**src/rtl/fifo_uart_tx.sv**
```systemverilog
// rtl/fifo_uart_tx.sv - FIFO-fed UART transmitter; optional parity via FIFO_UART_TX_PARITY_EN
module fifo_uart_tx #(
    parameter int CLKS_PER_BIT = 16,
    parameter int DATA_WIDTH   = 8,
    parameter int STOP_BITS    = 1
) (
    input  logic                  clk,
    input  logic                  rst,
    input  logic                  tx_enable,
    input  logic                  fifo_empty,
    output logic                  fifo_rd_en,
    input  logic [DATA_WIDTH-1:0] fifo_dout,
`ifdef FIFO_UART_TX_PARITY_EN
    input  logic                  parity_odd,
`endif
    output logic                  tx,
    output logic                  busy,
    output logic                  byte_done
);

    localparam int BAUD_W = $clog2(CLKS_PER_BIT);
    localparam int BIT_W  = $clog2(DATA_WIDTH + 1);
    localparam logic [BAUD_W-1:0] BAUD_LAST = BAUD_W'(CLKS_PER_BIT - 1);
    localparam logic [BIT_W-1:0]  DATA_LAST = BIT_W'(DATA_WIDTH - 1);
    localparam logic [BIT_W-1:0]  STOP_LAST = BIT_W'(STOP_BITS - 1);

    typedef enum logic [2:0] {
        S_IDLE,
        S_FETCH,
        S_LOAD,
        S_START,
        S_DATA,
        S_PARITY,
        S_STOP
    } state_t;

    state_t                  state_q, state_d;
    logic [BAUD_W-1:0]       baud_q, baud_d;
    logic [BIT_W-1:0]        bit_q, bit_d;
    logic [DATA_WIDTH-1:0]   shift_q, shift_d;
    logic                    tx_d;
    logic                    bit_end;
    logic                    parity_q;

    assign bit_end = (baud_q == BAUD_LAST);
    assign busy    = (state_q != S_IDLE);

`ifdef FIFO_UART_TX_PARITY_EN
    // Parity of the popped byte is latched together with the data in LOAD
    always_ff @(posedge clk) begin
        if (rst) begin
            parity_q <= 1'b0;
        end else if (state_q == S_LOAD) begin
            parity_q <= (^fifo_dout) ^ parity_odd;
        end
    end
`else
    assign parity_q = 1'b1;
`endif

    // State, counters, shift register and the registered serial line
    always_ff @(posedge clk) begin
        if (rst) begin
            state_q <= S_IDLE;
            baud_q  <= '0;
            bit_q   <= '0;
            shift_q <= '0;
            tx      <= 1'b1;
        end else begin
            state_q <= state_d;
            baud_q  <= baud_d;
            bit_q   <= bit_d;
            shift_q <= shift_d;
            tx      <= tx_d;
        end
    end

    // Next-state, counter updates, FIFO pop strobe and frame-done pulse
    always_comb begin
        state_d    = state_q;
        baud_d     = baud_q;
        bit_d      = bit_q;
        shift_d    = shift_q;
        fifo_rd_en = 1'b0;
        byte_done  = 1'b0;
        if (state_q inside {S_START, S_DATA, S_PARITY, S_STOP}) begin
            baud_d = bit_end ? '0 : baud_q + 1'b1;
        end
        case (state_q)
            S_IDLE: begin
                if (tx_enable && !fifo_empty) begin
                    fifo_rd_en = 1'b1;
                    state_d    = S_FETCH;
                end
            end
            S_FETCH: state_d = S_LOAD;
            S_LOAD: begin
                shift_d = fifo_dout;
                baud_d  = '0;
                bit_d   = '0;
                state_d = S_START;
            end
            S_START: begin
                if (bit_end) begin
                    bit_d   = '0;
                    state_d = S_DATA;
                end
            end
            S_DATA: begin
                if (bit_end) begin
                    shift_d = shift_q >> 1;
                    if (bit_q == DATA_LAST) begin
                        bit_d = '0;
`ifdef FIFO_UART_TX_PARITY_EN
                        state_d = S_PARITY;
`else
                        state_d = S_STOP;
`endif
                    end else begin
                        bit_d = bit_q + 1'b1;
                    end
                end
            end
            S_PARITY: begin
                if (bit_end) begin
                    bit_d   = '0;
                    state_d = S_STOP;
                end
            end
            S_STOP: begin
                if (bit_end) begin
                    if (bit_q == STOP_LAST) begin
                        byte_done = 1'b1;
                        bit_d     = '0;
                        state_d   = S_IDLE;
                    end else begin
                        bit_d = bit_q + 1'b1;
                    end
                end
            end
            default: state_d = S_IDLE;
        endcase
    end

    // Line level follows the state being entered so tx lines up with the state register
    always_comb begin
        tx_d = 1'b1;
        case (state_d)
            S_START:  tx_d = 1'b0;
            S_DATA:   tx_d = shift_d[0];
            S_PARITY: tx_d = parity_q;
            default:  tx_d = 1'b1;
        endcase
    end

endmodule

```
**config.mk**
```make
export PLATFORM = asap7
export DESIGN_NAME = fifo_uart_tx
export DESIGN_NICKNAME = d
export VERILOG_FILES = /design/src/rtl/fifo_uart_tx.sv
export SDC_FILE = /design/constraint.sdc
export NUM_CORES = 1
export LEC_CHECK = 0
export BUFFER_PORTS_ARGS = -buffer_cell BUFx2_ASAP7_75t_R
export CAP_MARGIN = 20
export CORE_ASPECT_RATIO = 1.25
export CORE_MARGIN = 1.5
export CORE_UTILIZATION = 58
export CORNER = TC
export DETAILED_ROUTE_END_ITERATION = 10
export MAX_ROUTING_LAYER = M5
export PLACE_DENSITY = 0.8
export SYNTH_ARGS = -nofsm -noshare
export SYNTH_HDL_FRONTEND = slang
export SYNTH_SLANG_ARGS = --single-unit
```
**constraint.sdc**
```tcl
# times in ps, capacitances in fF
create_clock -name clk -period 327 [get_ports clk]
set_clock_uncertainty 10 [all_clocks]
set_input_delay 16.35 -clock clk [delete_from_list [all_inputs] [get_ports clk]]
set_output_delay 16.35 -clock clk [all_outputs]
set_load 0.5 [all_outputs]
```
**asap7_excerpts/config.mk**
```make
# From asap7/config.mk (excerpt)
# The design's config.mk overrides what is set with ?=.
export DONT_USE_CELLS          = *x1p*_ASAP7* *xp*_ASAP7*
export DONT_USE_CELLS          += SDF* ICG*
export IO_PLACER_H             ?= M4
export IO_PLACER_V             ?= M5
export PLACE_DENSITY ?= 0.60
export MIN_ROUTING_LAYER       ?= M2
export MIN_CLK_ROUTING_LAYER   ?= M4
export MAX_ROUTING_LAYER       ?= M7
```
**asap7_excerpts/tech.lef**
```lef
# From asap7/lef/asap7_tech_1x_201209.lef (excerpt)
LAYER M1
  TYPE ROUTING ;
  DIRECTION VERTICAL ;
  PITCH 0.036 ;
  WIDTH 0.018 ;
END M1
LAYER M2
  TYPE ROUTING ;
  DIRECTION HORIZONTAL ;
  WIDTH 0.018 ;
  PITCH 0.045 0.036 ;
END M2
LAYER M3
  TYPE ROUTING ;
  DIRECTION VERTICAL ;
  PITCH 0.036 ;
  WIDTH 0.018 ;
END M3
LAYER M4
  TYPE ROUTING ;
  DIRECTION HORIZONTAL ;
  PITCH 0.048 ;
  WIDTH 0.024 ;
END M4
LAYER M5
  TYPE ROUTING ;
  DIRECTION VERTICAL ;
  PITCH 0.048 ;
  WIDTH 0.024 ;
END M5
LAYER M6
  TYPE ROUTING ;
  DIRECTION HORIZONTAL ;
  PITCH 0.064 ;
  WIDTH 0.032 ;
END M6
LAYER M7
  TYPE ROUTING ;
  DIRECTION VERTICAL ;
  PITCH 0.064 ;
  WIDTH 0.032 ;
  TYPE ROUTING ;
  DIRECTION VERTICAL ;
END M7
# From asap7/lef/asap7sc7p5t_28_R_1x_220121a.lef (excerpt)
SITE asap7sc7p5t
  CLASS CORE ;
  SIZE 0.054 BY 0.270 ;
END asap7sc7p5t
```
**asap7_excerpts/setRC.tcl**
```tcl
# From asap7/setRC.tcl (excerpt)
# kohm/um and fF/um, for estimates until the routed wires are extracted.
set_layer_rc -layer M2 -resistance 4.62311E-02 -capacitance 1.84542E-01
set_layer_rc -layer M3 -resistance 3.63251E-02 -capacitance 1.53955E-01
set_layer_rc -layer M4 -resistance 2.03083E-02 -capacitance 1.89434E-01
set_layer_rc -layer M5 -resistance 1.93005E-02 -capacitance 1.71593E-01
set_layer_rc -layer M6 -resistance 1.18619E-02 -capacitance 1.76146E-01
set_layer_rc -layer M7 -resistance 1.25311E-02 -capacitance 1.47030E-01
set_wire_rc -signal -resistance 3.23151E-02 -capacitance 1.73323E-01
set_wire_rc -clock -resistance 5.13971E-02 -capacitance 1.44549E-01
```
**asap7_excerpts/cells.lib**
```liberty
/* Excerpt of the cell library that the flow read, with its values unchanged. Cells: for some kinds
   of gate, the type with the most instances after synthesis of run 1. Some cells of the worst setup
   path after layout of run 1 are included. Some of that path's arcs have their delay table, in
   full. Of an arc's conditions, only those that set its delay on the path are kept. Units and
   nominal conditions, the same in each file, are given once. Everything else is left out. */
/* asap7/lib/NLDM/asap7sc7p5t_AO_RVT_TT_nldm_211120.lib.gz */
library (asap7sc7p5t_AO_RVT_TT_nldm_211120) {
  delay_model : table_lookup;
  capacitive_load_unit (1,ff);
  leakage_power_unit : "1pW";
  time_unit : "1ps";
  voltage_unit : "1V";
  nom_temperature : 25;
  nom_voltage : 0.7;
  operating_conditions (PVT_0P7V_25C) {
    process : 1;
    temperature : 25;
    voltage : 0.7;
  }
  lu_table_template (delay_template_7x7_x1) {
    variable_1 : input_net_transition;
    variable_2 : total_output_net_capacitance;
  }
  cell (AOI22x1_ASAP7_75t_R) {
    area : 0.1458;
    pin (Y) {
      direction : output;
      function : "(!A1 * !B1) + (!A1 * !B2) + (!A2 * !B1) + (!A2 * !B2)";
      timing () {
        related_pin : "B1";
        timing_sense : negative_unate;
        timing_type : combinational;
        when : "(!A1 * A2 * B2)";
        cell_rise (delay_template_7x7_x1) {
          index_1 ("5, 10, 20, 40, 80, 160, 320");
          index_2 ("0.72, 1.44, 2.88, 5.76, 11.52, 23.04, 46.08");
          values ( \
            "12.5369, 15.367, 20.9742, 32.1341, 54.4161, 98.921, 187.872", \
            "13.9653, 16.807, 22.4304, 33.6163, 55.8895, 100.389, 189.344", \
            "16.6124, 19.5234, 25.144, 36.3666, 58.6701, 103.122, 192.072", \
            "20.7776, 24.1448, 30.409, 41.6455, 64.0026, 108.611, 197.509", \
            "26.5023, 30.847, 38.2892, 51.5829, 74.8938, 119.463, 208.368", \
            "34.5226, 40.1649, 49.9238, 66.4103, 93.8982, 141.114, 230.361", \
            "46.2066, 53.2686, 66.1141, 87.4171, 121.917, 178.42, 273.676" \
          );
        }
      }
    }
    pin (A1) {
      direction : input;
      capacitance : 1.07125;
    }
    pin (A2) {
      direction : input;
      capacitance : 1.20547;
    }
    pin (B1) {
      direction : input;
      capacitance : 0.977455;
    }
    pin (B2) {
      direction : input;
      capacitance : 1.12135;
    }
  }
}
/* asap7/lib/NLDM/asap7sc7p5t_INVBUF_RVT_TT_nldm_220122.lib.gz */
library (asap7sc7p5t_INVBUF_RVT_TT_nldm_211120) {
  cell (INVx1_ASAP7_75t_R) {
    area : 0.04374;
    leakage_power () {
      value : 51.1588;
    }
    pin (Y) {
      direction : output;
      function : "!A";
    }
    pin (A) {
      direction : input;
      capacitance : 0.619928;
    }
  }
}
/* asap7/lib/NLDM/asap7sc7p5t_OA_RVT_TT_nldm_211120.lib.gz */
library (asap7sc7p5t_OA_RVT_TT_nldm_211120) {
  cell (OA21x2_ASAP7_75t_R) {
    area : 0.10206;
    leakage_power () {
      value : 177.822;
    }
    pin (Y) {
      direction : output;
      function : "(A1 * B) + (A2 * B)";
    }
    pin (A1) {
      direction : input;
      capacitance : 0.554684;
    }
    pin (A2) {
      direction : input;
      capacitance : 0.584891;
    }
    pin (B) {
      direction : input;
      capacitance : 0.572654;
    }
  }
}
/* asap7/lib/NLDM/asap7sc7p5t_SEQ_RVT_TT_nldm_220123.lib */
library (asap7sc7p5t_SEQ_RVT_TT_nldm_220123) {
  lu_table_template (delay_template_7x7) {
    variable_1 : input_net_transition;
    variable_2 : total_output_net_capacitance;
  }
  cell (DFFHQNx1_ASAP7_75t_R) {
    area : 0.2916;
    leakage_power () {
      value : 229.737;
    }
    pin (QN) {
      direction : output;
      function : "IQN";
      timing () {
        related_pin : "CLK";
        timing_sense : non_unate;
        timing_type : rising_edge;
        cell_fall (delay_template_7x7) {
          index_1 ("5, 10, 20, 40, 80, 160, 320");
          index_2 ("0.72, 1.44, 2.88, 5.76, 11.52, 23.04, 46.08");
          values ( \
            "45.3965, 50.6291, 58.9449, 71.3712, 92.0028, 130.155, 205.035", \
            "47.1353, 52.3665, 60.6831, 73.1098, 93.7363, 131.906, 206.78", \
            "50.4067, 55.6394, 63.9543, 76.3841, 97.0178, 135.181, 210.049", \
            "56.0443, 61.2689, 69.5821, 82.014, 102.663, 140.816, 215.688", \
            "63.7522, 69.0054, 77.3232, 89.7627, 110.403, 148.556, 223.446", \
            "74.2208, 79.4393, 87.7537, 100.194, 120.85, 159.017, 233.905", \
            "88.24, 93.4425, 101.744, 114.199, 134.848, 173.039, 247.907" \
          );
        }
      }
    }
    pin (CLK) {
      direction : input;
      capacitance : 0.474736;
    }
    pin (D) {
      direction : input;
      capacitance : 0.558822;
    }
    ff (IQN,IQNN) {
      clocked_on : "CLK";
      next_state : "!D";
    }
  }
}
/* asap7/lib/NLDM/asap7sc7p5t_SIMPLE_RVT_TT_nldm_211120.lib.gz */
library (asap7sc7p5t_SIMPLE_RVT_TT_nldm_211120) {
  lu_table_template (delay_template_7x7_x1) {
    variable_1 : input_net_transition;
    variable_2 : total_output_net_capacitance;
  }
  cell (AND3x1_ASAP7_75t_R) {
    area : 0.08748;
    leakage_power () {
      value : 100.76;
    }
    pin (Y) {
      direction : output;
      function : "(A * B * C)";
    }
    pin (A) {
      direction : input;
      capacitance : 0.589755;
    }
    pin (B) {
      direction : input;
      capacitance : 0.553015;
    }
    pin (C) {
      direction : input;
      capacitance : 0.55229;
    }
  }
  cell (NAND2x1_ASAP7_75t_R) {
    area : 0.08748;
    leakage_power () {
      value : 91.2355;
    }
    pin (Y) {
      direction : output;
      function : "(!A) + (!B)";
    }
    pin (A) {
      direction : input;
      capacitance : 0.990183;
    }
    pin (B) {
      direction : input;
      capacitance : 0.990331;
    }
  }
  cell (OR4x2_ASAP7_75t_R) {
    area : 0.11664;
    pin (Y) {
      direction : output;
      function : "(A) + (B) + (C) + (D)";
      timing () {
        related_pin : "D";
        timing_sense : positive_unate;
        timing_type : combinational;
        cell_fall (delay_template_7x7_x1) {
          index_1 ("5, 10, 20, 40, 80, 160, 320");
          index_2 ("1.44, 2.88, 5.76, 11.52, 23.04, 46.08, 92.16");
          values ( \
            "45.4296, 50.1401, 57.5439, 69.523, 90.2096, 128.554, 203.711", \
            "46.4845, 51.2015, 58.6112, 70.5957, 91.2721, 129.644, 204.758", \
            "48.3462, 53.0483, 60.4721, 72.4576, 93.1224, 131.505, 206.642", \
            "51.7087, 56.423, 63.8221, 75.8434, 96.5163, 134.886, 210.027", \
            "57.3003, 62.1038, 69.6292, 81.6375, 102.422, 140.747, 215.881", \
            "65.2709, 70.2597, 78.069, 90.4628, 111.522, 150.211, 225.392", \
            "78.0544, 83.3712, 91.613, 104.494, 126.104, 165.046, 240.467" \
          );
        }
      }
    }
    pin (A) {
      direction : input;
      capacitance : 0.594252;
    }
    pin (B) {
      direction : input;
      capacitance : 0.551577;
    }
    pin (C) {
      direction : input;
      capacitance : 0.548324;
    }
    pin (D) {
      direction : input;
      capacitance : 0.565738;
    }
  }
}
```
## The excerpt's cells in the synthesized netlist of run 1

Instances and area:

| cell | count | area (µm²) |
|---|---|---|
| DFFHQNx1 | 20 | 5.832 |
| INVx1 | 17 | 0.744 |
| OA21x2 | 13 | 1.327 |
| NAND2x1 | 12 | 1.050 |
| AND3x1 | 10 | 0.875 |
| OR4x2 | 2 | 0.233 |
| AOI22x1 | 1 | 0.146 |
| types not in the excerpt (29) | 80 | 9.390 |
| all cells | 155 | 19.596 |

## Cell delays on the worst setup path of the routed design of run 1

With extracted wires. A load is pins plus wire; the timer also models wire resistance, so a delay can differ from the table's value at that load.

| launch | value |
|---|---|
| kind | register -> register |
| launch clock arrival | 46.4 ps |

Arcs:

| cell | pins | edge in and out | wire delay to the input (ps) | slew at the input (ps) | load (fF) | cell delay (ps) |
|---|---|---|---|---|---|---|
| DFFHQNx1 | CLK->QN | rise->fall | 0.0 | 35.4 | 3.65 | 71.5 |
| OR4x2 | D->Y | fall->fall | 0.1 | 40.9 | 4.72 | 61.1 |
| OR4x1 | D->Y | fall->fall | 0.1 | 30.4 | 8.44 | 70.9 |
| OAI22x1 | B1->Y | fall->rise | 2.6 | 70.6 | 1.72 | 30.0 |
| AOI211x1 | B->Y | rise->fall | 0.2 | 40.2 | 1.31 | 20.6 |
| AOI22x1 | B1->Y | fall->rise | 0.2 | 28.3 | 0.73 | 18.4 |

| at the end point | value |
|---|---|
| arrival | 322.1 ps |
| required time | 349.7 ps |
| setup slack | 27.7 ps |

==> results of run 1 <==
## Yosys cell counts (2+ instances only)
master and count:
AND2x2 5, AND3x1 10, AND4x1 3, AND5x1 2, AO21x1 5, AOI211x1 2
AOI21x1 3, BUFx2 6, BUFx3 2, BUFx6f 3, DFFHQNx1 20, INVx1 17
NAND2x1 12, NAND3x1 2, NOR2x1 9, NOR2x2 6, OA21x2 13, OA22x2 7
OAI21x1 2, OAI22x1 2, OR3x1 4, OR4x2 2, OR5x1 2, XNOR2x2 4
## through the flow
stage / total power [W] / cells
global route: 0.0002011 / 216
global placement: 0.0001594 / 210
detailed placement: 0.0001603 / 210
finish: 0.0001950 / 216
floorplan: 0.0001507 / 155
CTS: 0.0001952 / 216
## routing by layer
layer | wire, µm | up-vias
M7 | 0 | -
M6 | 0 | 0
M5 | 10 | 0
M4 | 19 | 10
M3 | 183 | 54
M2 | 132 | 733
M1 | - | 565
## repair_timing
action,in CTS,in global routing
gates resized for setup,0,0
setup buffers,0,0
endpoints found under the hold margin,2,0
hold buffers,2,0
## worst max-delay path, delay by kind of cell, from the launching register on
family / cells / cell delay (ps)
AO/OA/AOI/OAI: 3 / 69
flip-flops: 1 / 71
AND/OR/NAND/NOR: 2 / 132
## cell type report
| cell class | instances | area (µm²) | area share, % |
|---|---|---|---|
| Sequential cell | 20 | 5.832 | 26.56 |
| Clock buffer | 4 | 0.3353 | 1.527 |
| Multi-Input combinational cell | 106 | 11.91 | 54.25 |
| Tap cell | 46 | 1.341 | 6.109 |
| Timing Repair Buffer | 22 | 1.735 | 7.902 |
| Inverter | 18 | 0.8019 | 3.652 |
## cells by family after synthesis
family / share of synthesized area, %
buffers and inverters: 9.449
xor gates and xnor gates: 3.274
AOI/OAI and AO/OA: 24.11
DFF: 29.76
and+or+nand+nor: 33.41
## worst max path at each step
stage | start | cells after the start | end
global route | baud_q[2] | 5 | tx
finish | baud_q[2] | 5 | tx
floorplan | baud_q[1] | 7 | shift_q[1]
global placement | baud_q[2] | 5 | shift_q[1]
detailed placement | baud_q[2] | 5 | tx
CTS | baud_q[2] | 5 | tx
## registers in the layout, indices dropped and copies added (netlist names)
register and cells:
baud_q 4, state_q 3, bit_q 4, tx 1, shift_q 8
## power breakdown
group	internal, W	total [W]	switching (W)
sequential	0.0000816	0.0000862	0.00000451
combinational	0.0000332	0.0000713	0.0000381
clock	0.0000151	0.0000375	0.0000225
total	0.000130	0.000195	0.0000650
==> impl_metrics.toml, run 1 <==
[yosys]
synth_area_leaders = "DFFHQNx1 (30%), OA21x2 (6.8%), NAND2x1 (5.4%)"
yosysWarnings = 1
netlist_instances = 155
async_reset_ff_share_pct = 0
synth-seq-cells = 20
synth_seq_area_share_pct = 29.76
syn_area_um2 = 19.60
yosysTopAreaCellShare_pct = 29.76
syn_avg_cell_area_um2 = 0.1264
synth_cell_types = 36
yosysTopAreaCell = "DFFHQNx1"
syn-num-nets = 167
synth_ff_type = "DFFHQNx1"

[die]
std_cell_rows = 23
num_io_pins = 16
core-area_um2 = 32.19
start_util_pct = 60.87
dieArea_um2 = 77.86
die_h_um = 9.498
die_w_um = 8.198

[place]
dpl.hpwl_um = 272.7
dpl-instance-area_um2 = 21.48
dp_slack_ps = 33.47
gp_congestion = 0.5448
io_buffers = 15

[clocking]
insertion_delay_ps = 47
h-tree-depth = 1
clk_pin_slew_worst_paths_ps = 35
cts-root-buf = "BUFx2"
cts.sinks = 20
cts_tree = "built"
cts_buffers = 3
cts_max_path_buffers = 2

[worst_setup_path]
r2r_cells = 5
crit_path_max_fanout = 10
cpMaxStageDelayCell = "DFFHQNx1"
cp_cell_sequence = "OR4x2 > OR4x1 > OAI22x1 > AOI211x1 > AOI22x1"
cp_data_required_time_ps = 350
critical_path_arrival_ps = 322
critPathMaxStageDelay_ps = 72
regToRegEndpoint = "tx"
rr_startpoint = "baud_q[2]"
start_kind = "flop"
crit_path_end_kind = "flop"
reg2reg_slack_ps = 28
worst-setup-path-type = "reg2reg"

[sta]
worst-slew-pin-transition_ps = 97.34
setup_slack_ps = 27.66
fin_crit_sh_pct = 91.54
setup_viol = 0
max_freq_mhz = 3341
rsz0062_at_grt = "false"
fin_setup_tns_ps = 0
fin_crit_ps = 299.3
whs_ps = 1.228
hold_viol_final = 0
drv_slew = 0
maxSlewHeadroom_pct = 69.58

[global_route]
grt_max_degree = 15
grt-ovfl-total = 0
m3_usage_pct = 12.78
grt_busiest_layer = "M3"
m2_usage_pct = 10.90
grt_pass1_wl_um = 585
use_m4_pct = 1.414
grt.total_usage_pct = 7.310
grt_pass1_vias = 1370

[worst_hold_path]
hold_path_depth = 2
hold_path.class = "in2reg"
min_to = "bit_q[1]"
min_from = "rst"

[layout]
final.fill_count = 174
antenna-diode-count = 0
syn_to_final_growth_pct = 12.05
layout_common_cells = "DFFHQNx1 (20), BUFx2 (20), INVx1 (17), OA21x2 (13), NAND2x1 (12)"
drive_gt1_share_pct = 41.18
nets = 183
final_util_pct = 68.21
final_cell_area_um2 = 21.96

[flow_run]
cap_violations = 0

[detailed_routing]
remaining_drc_errors = 0
num_vias = 1362
ant_nets = 0
wl_per_cell_um = 1.597
dr.first_iter.drc_count = 43
firstDrtPassIters = 3
viasPerCell = 6.306
wl_um = 345

[status]
status = "finished, final reports clean"

[power]
power.density_nw_per_um2 = 8880
p_leak_nw = 19.87
ir_drop_uv = 5314
No activity file was read; power rests on OpenSTA's default activity.
==> run 2, diff against run 1 <==
Settings changed: ABC_AREA set to 1, PLACE_DENSITY 0.8 to 0.81.
==> run 2 against run 1 <==
  * Non-clock buffer count increased by 3
  * Final cell count increased by 2.8%
  * Hold slack improved by 9.0 ps
  * Die area decreased by 5.8%
  * Flip-flop and latch count unchanged
  * Via count decreased by 4.5%
  * Largest cell class unchanged
==> impl_metrics.toml, run 2 <==
[yosys]
syn_avg_cell_area_um2 = 0.1177
synth-seq-cells = 20
netlist_instances = 152
syn-num-nets = 164
synth_ff_type = "DFFHQNx1"
synth_area_leaders = "DFFHQNx1 (33%), NAND2x1 (8.3%), AND2x2 (5.9%)"
synth_cell_types = 26
synth_seq_area_share_pct = 32.60
yosysTopAreaCellShare_pct = 32.60
syn_area_um2 = 17.89
synth_most_common_cell = "INVx1"
yosysWarnings = 1
async_reset_ff_share_pct = 0
synthTopCellsByCount = "INVx1 (24), DFFHQNx1 (20), NAND2x1 (17)"
yosysTopAreaCell = "DFFHQNx1"

[sta]
maxSlewHeadroom_pct = 75.50
drv_slew = 0
hold_viol_final = 0
max_freq_mhz = 3370
setup_slack_ps = 30.29
worst-slew-pin-transition_ps = 78.41
fin_crit_ps = 296.7
fin_crit_sh_pct = 90.74
rsz0062_at_grt = "false"
fin_setup_tns_ps = 0
setup_viol = 0

[global_route]
grt-ovfl-total = 0
m3_usage_pct = 12.02
grt.total_usage_pct = 7.342
grt_pass1_wl_um = 541
m2_usage_pct = 10.92
grt_max_degree = 12
grt_pass1_vias = 1346
use_m4_pct = 1.410
grt_busiest_layer = "M3"

[clocking]
cts_setup_buffers = 0
cts.repair.resized = 0
cts.sinks = 20
cts_max_path_buffers = 2
hold_buffers = 10
cts-root-buf = "BUFx2"
clk_pin_slew_worst_paths_ps = 33
cts_tree = "built"
insertion_delay_ps = 47
h-tree-depth = 1
cts_buffers = 3

[die]
std_cell_rows = 22
dieArea_um2 = 73.37
die_h_um = 9.209
start_util_pct = 61.29
die_w_um = 7.967
num_io_pins = 16
core-area_um2 = 29.19

[place]
dpl.hpwl_um = 246.2
dp_slack_ps = 29.96
gp_congestion = 0.5278
io_buffers = 15

[layout]
biggestRegsByFlops = "shift_q (8), baud_q (4), bit_q (4)"
final.fill_count = 169
largest_register = "shift_q"
mostFrequentLayoutCell = "BUFx2"
nets = 192
antenna-diode-count = 0
layout_common_cells = "BUFx2 (28), INVx1 (24), DFFHQNx1 (20), NAND2x1 (17)"
syn_to_final_growth_pct = 17.76
drive_gt1_share_pct = 34.83
largest_reg_flops = 8

[worst_setup_path]
start_kind = "flop"
cp_data_required_time_ps = 353
reg2reg_slack_ps = 30
critical_path_arrival_ps = 323
worst-setup-path-type = "reg2reg"
crit_path_end_kind = "flop"
crit_path_max_fanout = 10

[status]
status = "finished, final reports clean"

[power]
p_leak_nw = 18.64
power.density_nw_per_um2 = 6554
ir_drop_uv = 3785

[detailed_routing]
ant_nets = 0
wl_per_cell_um = 1.387
dr.first_iter.drc_count = 50
route.m3.wl_um = 168
wl_m4_um = 16
drt-m2-wl_um = 105
wl_um = 308
firstDrtPassIters = 2
viasPerCell = 5.860
remaining_drc_errors = 0
num_vias = 1301

[flow_run]
cap_violations = 0

[worst_hold_path]
hold_path.class = "in2reg"
==> run 2: cell count changes after synthesis, moves of 5 or more <==
cell | previous run | this run
AND3x1 | 10 | 2
AND2x2 | 5 | 12
INVx1 | 17 | 24
OA22x2 | 7 | 0
AO32x1 | 0 | 6
AOI21x1 | 3 | 8
NAND2x1 | 12 | 17
==> run 2: cell families after synthesis <==
| logic type | after synthesis | share of synthesized area (%) |
|---|---|---|
| simple gates | 62 | 34.15 |
| compound gates | 40 | 24.86 |
| buf+inv | 30 | 8.394 |
| flops | 20 | 32.60 |
==> run 2: per-stage QoR <==
step	std cells	total power, W	cell area [µm²]	util (%)	hold slack, ps
global route	222	0.0001424	21.07	72.18	10.23
floorplan	152	0.0001036	17.89	-	27.29
CTS	222	0.0001392	21.07	72.18	9.533
global placement	209	0.0001086	20.12	68.93	30.86
detailed placement	209	0.0001090	20.12	68.93	32.14
finish	222	0.0001381	21.07	72.18	10.20
==> run 2: layout make-up <==
class / count / area [µm²] / share of cell area, %
inverter: 28 / 1.356 / 6.436
tap: 44 / 1.283 / 6.090
timing repair buffer: 25 / 1.823 / 8.651
clock buffer: 3 / 0.2187 / 1.038
multi-input combinational: 102 / 10.56 / 50.10
sequential: 20 / 5.832 / 27.68
==> run 2: worst max-delay path, stage by stage, from the launching register on <==
cell and delay (ps):
DFFHQNx1 87, INVx5 22, NAND2x2 26, NOR2x2 30, AOI21x1 40, NAND2x1 17, NAND2x1 20, NOR3x1 16
AOI21x1 15
==> run 2: worst paths after layout <==
check | start | endpoint | depth (start not counted)
max | state_q[1] | tx | 8
min | fifo_dout[7] | shift_q[7] | 4
max reg2reg | state_q[1] | tx | 8
min reg2reg | bit_q[2] | bit_q[2] | 2
==> run 2: per-layer routing <==
metal | vias to the layer above | share of wire (%)
M6 | 0 | 0
M2 | 684 | 34
M1 | 549 | -
M5 | 0 | 5.5
M7 | - | 0
M3 | 50 | 55
M4 | 18 | 5.2
==> run 2: power breakdown <==
group | internal, W | switching [W]
logic | 0.0000137 | 0.0000158
registers | 0.0000758 | 0.00000226
clock network | 0.00000961 | 0.0000209
==> run 3, diff against run 2 <==
Settings changed: CTS_BUF_LIST set to BUFx16f_ASAP7_75t_R.
==> run 3 against run 2 <==
  * Critical path depth unchanged
  * Power increased by 43%
  * Sequential share of layout area decreased by 0.11 points
  * Highest routed layer unchanged
  * First-iteration DRC count decreased by 6.0%
  * Sequential power increased by 2%
  * Clock power increased to 2.9 times the previous value
  * Critical path type unchanged
  * Non-clock buffer count decreased by 9
  * Largest cell class unchanged
  * Routed wire length decreased by 1.9%
  * Fmax increased by 1.0%
==> impl_metrics.toml, run 3 (synthesized netlist as in run 2, its figures left out) <==
[status]
status = "finished, final reports clean"

[detailed_routing]
dr.first_iter.drc_count = 47
route.m3.wl_um = 165
num_vias = 1280
drt-m2-wl_um = 103
viasPerCell = 6.009
ant_nets = 0
firstDrtPassIters = 2
wl_per_cell_um = 1.418
wl_um = 302
wl_m4_um = 18
remaining_drc_errors = 0

[worst_hold_path]
hold_path.class = "in2reg"
hold_path_depth = 3
min_from = "rst"
min_to = "bit_q[3]"

[layout]
antenna-diode-count = 0
largest_reg_flops = 8
drive_gt1_share_pct = 31.36
syn_to_final_growth_pct = 18.25
nets = 183
final_cell_area_um2 = 21.16
fin_cells = 213
largest_register = "shift_q"
layout_common_cells = "INVx1 (24), DFFHQNx1 (20), NAND2x1 (17), BUFx2 (16)"
biggestRegsByFlops = "shift_q (8), baud_q (4), bit_q (4)"
mostFrequentLayoutCell = "INVx1"
final.fill_count = 155

[clocking]
cts_tree = "built"
cts-root-buf = "BUFx16f"
clk_pin_slew_worst_paths_ps = 10
cts_buffers = 3
cts.repair.resized = 0
cts.sinks = 20
insertion_delay_ps = 37
h-tree-depth = 1
cts_max_path_buffers = 2

[power]
power.density_nw_per_um2 = 9321
p_leak_nw = 19.35
ir_drop_uv = 6603
power.total_w = 0.0001972

[place]
placed_cells = 209
io_buffers = 15
dpl-instance-area_um2 = 20.12
dpl.hpwl_um = 246.2
gp_congestion = 0.5278

[die]
start_util_pct = 61.29
num_io_pins = 16
std_cell_rows = 22
die_w_um = 7.967
core-area_um2 = 29.19
die_h_um = 9.209
dieArea_um2 = 73.37

[global_route]
grt.total_usage_pct = 7.075
grt_pass1_wl_um = 526
grt_pass1_vias = 1301
grt-ovfl-total = 0
grt_max_degree = 12

[worst_setup_path]
cp_num_buf_inv = 1
crit_family = "simple AND/OR/NAND/NOR gates"
crit_path_end_kind = "flop"
worst-setup-path-type = "reg2reg"
crit_start = "state_q[1]"
reg2reg_slack_ps = 33
rr_startpoint = "state_q[1]"
critPathMaxStageDelay_ps = 81
regToRegEndpoint = "tx"
cpMaxStageDelayCell = "DFFHQNx1"
critical_path_arrival_ps = 307
cp_data_required_time_ps = 341
crit_path_max_fanout = 10
cp_cell_sequence = "INVx5 > NAND2x2 > NOR2x2 > AOI21x1 > NAND2x1 > NAND2x1 > NOR3x1 > AOI21x1"
start_kind = "flop"
r2r_cells = 8

[sta]
setup_viol = 0
fin_crit_sh_pct = 89.82
rsz0062_at_grt = "false"
max_freq_mhz = 3405
whs_ps = 7.232
worst-slew-pin-transition_ps = 79.33
fin_setup_tns_ps = 0
drv_slew = 0
maxSlewHeadroom_pct = 75.21
fin_crit_ps = 293.7
hold_viol_final = 0

[flow_run]
cap_violations = 0
## run 3: metal layers
metal	vias to the layer above	global-route usage [%]	part of all wire, %
M1	531	-	-
M2	683	10.66	34
M3	50	11.82	55
M4	16	1.410	6.0
M5	0	2.260	5.0
M6	0	-	0
M7	-	-	0
## run 3: metrics by stage
step           setup slack, ps  utilization (%)
2_1_floorplan            54.38                -
3_3_place_gp             34.65            68.93
3_5_place_dp             29.96            68.93
4_1_cts                  33.86            72.48
5_1_grt                  22.79            72.48
6_report                 33.30            72.48
## run 3: worst min-delay path, stage by stage
cell	delay, ps
BUFx2	13
BUFx2	25
AOI21x1	11
## run 3: what timing repair did
action / 4_1_cts / 5_1_grt
hold buffers: 1 / 0
setup buffers: 0 / 0
endpoints found under the hold margin: 2 / 0
## run 3: how the worst max path moves through the flow
stage,slack (ps),cells after the start,end
2_1_floorplan,54,8,tx
3_3_place_gp,35,8,tx
3_5_place_dp,30,8,tx
4_1_cts,34,8,tx
5_1_grt,23,8,tx
6_report,33,8,tx
## run 3: area by class of cell
type | instances | area [µm²] | share of cell area [%]
tap | 44 | 1.283 | 6.065
sequential | 20 | 5.832 | 27.57
multi-input combinational | 102 | 10.56 | 49.90
inverter | 28 | 1.356 | 6.409
timing repair buffer | 16 | 1.166 | 5.513
clock buffer | 3 | 0.9623 | 4.549
## run 3: where the power goes
part	internal, W	switching [W]
Combinational	0.0000123	0.0000153
Sequential	0.0000775	0.00000227
Clock	0.0000635	0.0000263
Total	0.000153	0.0000439
